### src/rtl/reg_window_ctrl_pkg.sv
// reg_window_ctrl_pkg: shared window geometry and controller state encoding.
package reg_window_ctrl_pkg;
   localparam int WIN_BITS     = 2;
   localparam int NREG_PHYS    = 8;
   localparam int WIN_STRIDE   = 2;
   localparam int MAX_RESIDENT = 3;
   typedef enum logic [2:0] {IDLE, SPILL0, SPILL1, FILL0, FILL1} state_t;
endpackage

### src/rtl/reg_window_ctrl.sv
// reg_window_ctrl: register-window pointer manager with spill/fill to a memory stack.
module reg_window_ctrl
   import reg_window_ctrl_pkg::*;
#(
   parameter int                DATA_W     = 16,
   parameter int                ADDR_W     = 16,
   parameter logic [ADDR_W-1:0] STACK_BASE = 'h0100,
   parameter int                MAX_SPILL  = 8
) (
   input  logic                clk,
   input  logic                rst_n,
   input  logic                call,
   input  logic                ret,
   output logic                busy,
   output logic                done,
   output logic                err,
   output logic [WIN_BITS-1:0] cwp,
   output logic [WIN_BITS-1:0] rf_wnd,
   output logic [1:0]          rf_reg,
   output logic                rf_wen,
   output logic [DATA_W-1:0]   rf_wdata,
   input  logic [DATA_W-1:0]   rf_rdata,
   output logic                rf_ldwnd,
   output logic [ADDR_W-1:0]   mem_addr,
   output logic [DATA_W-1:0]   mem_wdata,
   input  logic [DATA_W-1:0]   mem_rdata,
   output logic                mem_rd,
   output logic                mem_wr,
   input  logic                mem_ready
);
   localparam int DEPTH_W = $clog2(MAX_SPILL + 1);
   localparam logic [ADDR_W-1:0] SP_STEP = ADDR_W'(WIN_STRIDE);
   localparam logic [WIN_BITS-1:0] W_ONE = WIN_BITS'(1);

   state_t              r_state;
   logic [WIN_BITS-1:0] r_cwp;
   logic [WIN_BITS-1:0] r_owp;
   logic [DEPTH_W-1:0]  r_depth;
   logic [ADDR_W-1:0]   r_sp;
   logic                r_done;
   logic                r_err;
   logic                r_ldwnd;

   logic [WIN_BITS-1:0] w_diff;
   logic                w_full;
   logic                w_single;
   logic                w_spill;
   logic                w_fill;
   logic                w_k;

   // resident windows minus one; full means the next call would clobber owp
   assign w_diff   = r_cwp - r_owp;
   assign w_full   = w_diff == WIN_BITS'(MAX_RESIDENT - 1);
   assign w_single = w_diff == '0;
   assign w_spill  = r_state == SPILL0 || r_state == SPILL1;
   assign w_fill   = r_state == FILL0 || r_state == FILL1;
   assign w_k      = r_state == SPILL1 || r_state == FILL1;

   always_ff @(posedge clk or negedge rst_n) begin
      if (!rst_n) begin
         r_state <= IDLE;
         r_cwp   <= '0;
         r_owp   <= '0;
         r_depth <= '0;
         r_sp    <= STACK_BASE;
         r_done  <= 1'b0;
         r_err   <= 1'b0;
         r_ldwnd <= 1'b0;
      end else begin
         r_done  <= 1'b0;
         r_err   <= 1'b0;
         r_ldwnd <= 1'b0;
         case (r_state)
            IDLE: begin
               if (call && ret) begin
                  r_err <= 1'b1;
               end else if (call) begin
                  if (!w_full) begin
                     r_cwp   <= r_cwp + W_ONE;
                     r_done  <= 1'b1;
                     r_ldwnd <= 1'b1;
                  end else if (r_depth == DEPTH_W'(MAX_SPILL)) begin
                     r_err <= 1'b1;
                  end else begin
                     r_state <= SPILL0;
                  end
               end else if (ret) begin
                  if (!w_single) begin
                     r_cwp   <= r_cwp - W_ONE;
                     r_done  <= 1'b1;
                     r_ldwnd <= 1'b1;
                  end else if (r_depth == '0) begin
                     r_err <= 1'b1;
                  end else begin
                     r_state <= FILL0;
                  end
               end
            end
            SPILL0: if (mem_ready) r_state <= SPILL1;
            FILL0:  if (mem_ready) r_state <= FILL1;
            SPILL1: begin
               if (mem_ready) begin
                  r_state <= IDLE;
                  r_sp    <= r_sp + SP_STEP;
                  r_depth <= r_depth + DEPTH_W'(1);
                  r_owp   <= r_owp + W_ONE;
                  r_cwp   <= r_cwp + W_ONE;
                  r_done  <= 1'b1;
                  r_ldwnd <= 1'b1;
               end
            end
            FILL1: begin
               if (mem_ready) begin
                  r_state <= IDLE;
                  r_sp    <= r_sp - SP_STEP;
                  r_depth <= r_depth - DEPTH_W'(1);
                  r_owp   <= r_owp - W_ONE;
                  r_cwp   <= r_cwp - W_ONE;
                  r_done  <= 1'b1;
                  r_ldwnd <= 1'b1;
               end
            end
            default: r_state <= IDLE;
         endcase
      end
   end

   // spill drains the oldest window; fill restores the one just below it
   always_comb begin
      busy      = r_state != IDLE;
      done      = r_done;
      err       = r_err;
      rf_ldwnd  = r_ldwnd;
      cwp       = r_cwp;
      rf_wnd    = w_spill ? r_owp : w_fill ? r_owp - W_ONE : r_cwp;
      rf_reg    = {1'b0, w_k};
      mem_addr  = w_spill ? r_sp + ADDR_W'(w_k) : w_fill ? r_sp - SP_STEP + ADDR_W'(w_k) : r_sp;
      mem_wr    = w_spill;
      mem_rd    = w_fill;
      mem_wdata = rf_rdata;
      rf_wen    = w_fill && mem_ready;
      rf_wdata  = mem_rdata;
   end
endmodule
### config.mk
export PLATFORM = asap7
export DESIGN_NAME = reg_window_ctrl
export DESIGN_NICKNAME = d
export VERILOG_FILES = /design/src/rtl/reg_window_ctrl_pkg.sv /design/src/rtl/reg_window_ctrl.sv
export SDC_FILE = /design/constraint.sdc
export NUM_CORES = 1
export LEC_CHECK = 0
export BUFFER_PORTS_ARGS = -buffer_cell BUFx2_ASAP7_75t_R
export CAP_MARGIN = 20
export CORE_MARGIN = 3
export CORE_UTILIZATION = 30
export CORNER = TC
export DETAILED_ROUTE_END_ITERATION = 6
export MAX_ROUTING_LAYER = M5
export PLACE_DENSITY = 0.62
export RECOVER_POWER = 25
export SYNTH_ARGS = -nofsm -noshare
export SYNTH_HDL_FRONTEND = slang
export SYNTH_SLANG_ARGS = --single-unit
### constraint.sdc
# times in ps, capacitances in fF
create_clock -name clk -period 780 [get_ports clk]
set_input_delay 156 -clock clk [delete_from_list [all_inputs] [get_ports clk]]
set_output_delay 156 -clock clk [all_outputs]
set_load 2 [all_outputs]
==> flow_summary.ini <==
[timing]
setup_slack_ps = 212
finalClockSkew_ps = 3.79
fmax_mhz = 1760
rsz0062_at_grt = no
setup_violations = 0
worst_pin_slew_ps = 129
setup_tns_ps = 0
period_needed_ps = 568
relSlewSlack_pct = 59.8
final_hold_viol_count = 0
hold-worst-slack_ps = 61.4
drv_slew = 0
period_share_pct = 72.8

[worst_setup_path]
path_class = reg -> out
crit_required_ps = 624
slowest_delay_ps = 113
regToRegSetupSlack_ps = 415
cp_max_fo = 19
crit_family = simple AND/OR/NAND/NOR gates
arrival_ps = 412
critPathLaunchType = flip-flop
cp-end-kind = output pin
cp_cell_sequence = NAND2x1, OR2x2, AND2x2, INVx2, AND5x1, XNOR2x2, BUFx2
crit_slowest_cell = DFFASRHQNx1
worst-path-buf-inv = 2

[synth]
yosys.area.top_type_share_pct = 29.4
synth.most_common_cell = BUFx2
synth_area_leaders = DFFASRHQNx1, XNOR2x2, BUFx2
seq_area_frac_synth_pct = 29.4
yosysWarnings = 1
yosysTopAreaCell = DFFASRHQNx1
synth_ff_type = DFFASRHQNx1
synth_compound_area_share_pct = 10.6
synth_common_cells = BUFx2, XNOR2x2, DFFASRHQNx1, AND2x2, NAND2x1
synth-seq-cells = 28
synthArstFlopShare_pct = 100
synth_xor_area_share_pct = 20.4
synth_comb_area_leader = simple AND/OR/NAND/NOR gates
netlist_instances = 280
synth-simple-area-share_pct = 24.7
synth_cell_types = 34
synth.avg_cell_area_um2 = 0.129
syn_area_um2 = 36.2
synth_adder_area_share_pct = 0.565

[floorplan]
coreArea_um2 = 115
die_x_um = 17.0
fp-row-count = 39
initial_utilization_pct = 31.5
die_y_um = 17.0
ios = 98
die-area_um2 = 288

[detailed_routing]
routed-via-count = 2303
ant_nets = 0
vias_per_cell = 6.33
dr.pass1.iters = 4
drc = 0
wl_m2_um = 259
wl_m3_um = 337
totalWireLength_um = 707
drt_iter0_drc = 70
routedWlPerCell_um = 1.94
wl_m4_um = 65

[global_routing]
grt_pass1_wl_um = 1080
grt_max_degree = 29
grt_usage_pct = 3.74
grt_pass1_vias = 2115
grt_overflow_total = 0

[clock_network]
cts_tree = built
cts_sinks = 28
insertion_delay_ps = 57
numCtsBuffers = 3
cts_max_level = 1
clk_pin_slew_ps = 30
cts_setup_buffers = 0
clockBufferDepth = 2
cts_root_buffer = BUFx4
cts_resized = 0
hold_buffers = 0

[job]
drv_cap = 0

[finish]
antenna_cells = 0
nets = 325
drive_gt1_share_pct = 41.3
syn_to_final_growth_pct = 5.53

[placed_design]
port_buffers = 32
gp_congestion = 0.580
dp_hpwl_um = 542
dpl_worst_slack_ps = 278

[run_status]
status = completed

[pwr]
irDropWorstVdd_v = 0.00187
cellLeakagePower_nw = 27.9
power.density_nw_per_um2 = 7750

[hold_path]
min-delay-path-class = reg -> reg
routing by layer:
metal | vias up | global-route usage [%] | share of wire [%]
M7 | - | - | 0
M6 | 0 | - | 0
M5 | 0 | 1.37 | 6.2
M4 | 78 | 1.47 | 9.2
M3 | 112 | 5.59 | 48
M2 | 1244 | 5.64 | 37
M1 | 869 | - | -
area by class of cell:
class | count | area [µm²]
Inverter | 18 | 0.831
Tie cell | 29 | 1.27
Multi-Input combinational cell | 175 | 20.4
Timing Repair Buffer | 32 | 2.33
Tap cell | 78 | 2.27
Fill cell | 582 | 76.7
Sequential cell | 28 | 10.6
Clock buffer | 4 | 0.481
where the power goes:
group	internal (W)	total, W	leakage [nW]	switching [W]
logic	0.0000961	0.000168	22.2	0.0000716
clock network	0.0000113	0.0000246	0.597	0.0000133
registers	0.0000667	0.000103	5.14	0.0000367
registers in the layout, summed over array words and instances, names as in the netlist:
register  count
rf_ldwnd      1
cwp           2
r_depth       4
r_owp         2
r_sp         15
err           1
r_state       3
kinds of logic after synthesis:
family,Yosys count
other,2
xor gates and xnor gates,46
AOI/OAI and AO/OA,37
DFF,28
buffers and inverters,75
adders and majority gates,1
and+or+nand+nor,91
cell usage in the layout, fill, tap and decap left out, drive strengths merged:
master	count
AND2	17
AND3	11
AND4	9
AND5	4
AO21	16
AO32	3
AOI21	2
BUF	36
DFFASRHQN	28
FA	1
INV	18
NAND2	17
NAND3	6
NOR2	5
NOR3	1
OA21	10
OA211	3
OA31	1
OAI21	1
OAI22	1
OR2	3
OR3	9
OR4	5
OR5	4
TIEHI	28
TIELO	1
XNOR2	33
XOR2	13
final timing paths:
| path | start | cells past startpoint | endpoint |
|---|---|---|---|
| worst max-delay path | r_state[0] | 7 | mem_addr[8] |
| worst min-delay path | r_sp[15] | 1 | r_sp[15] |
| worst max register to register | r_state[0] | 7 | r_depth[2] |
| worst min register to register | r_sp[15] | 1 | r_sp[15] |
| max in group asynchronous | rst_n | 1 | r_sp[8] |
| min in group asynchronous | rst_n | 1 | r_sp[4] |
metrics by stage:
stage / total power, W / instances / util [%] / area [µm²]
floorplan: 0.000252 / 307 / - / 37.3
global placement: 0.000274 / 360 / 32.8 / 37.7
detailed placement: 0.000276 / 360 / 32.8 / 37.7
CTS: 0.000300 / 364 / 33.2 / 38.2
global route: 0.000310 / 364 / 33.2 / 38.2
finish: 0.000296 / 364 / 33.2 / 38.2
(Power assumes the default switching activity.)
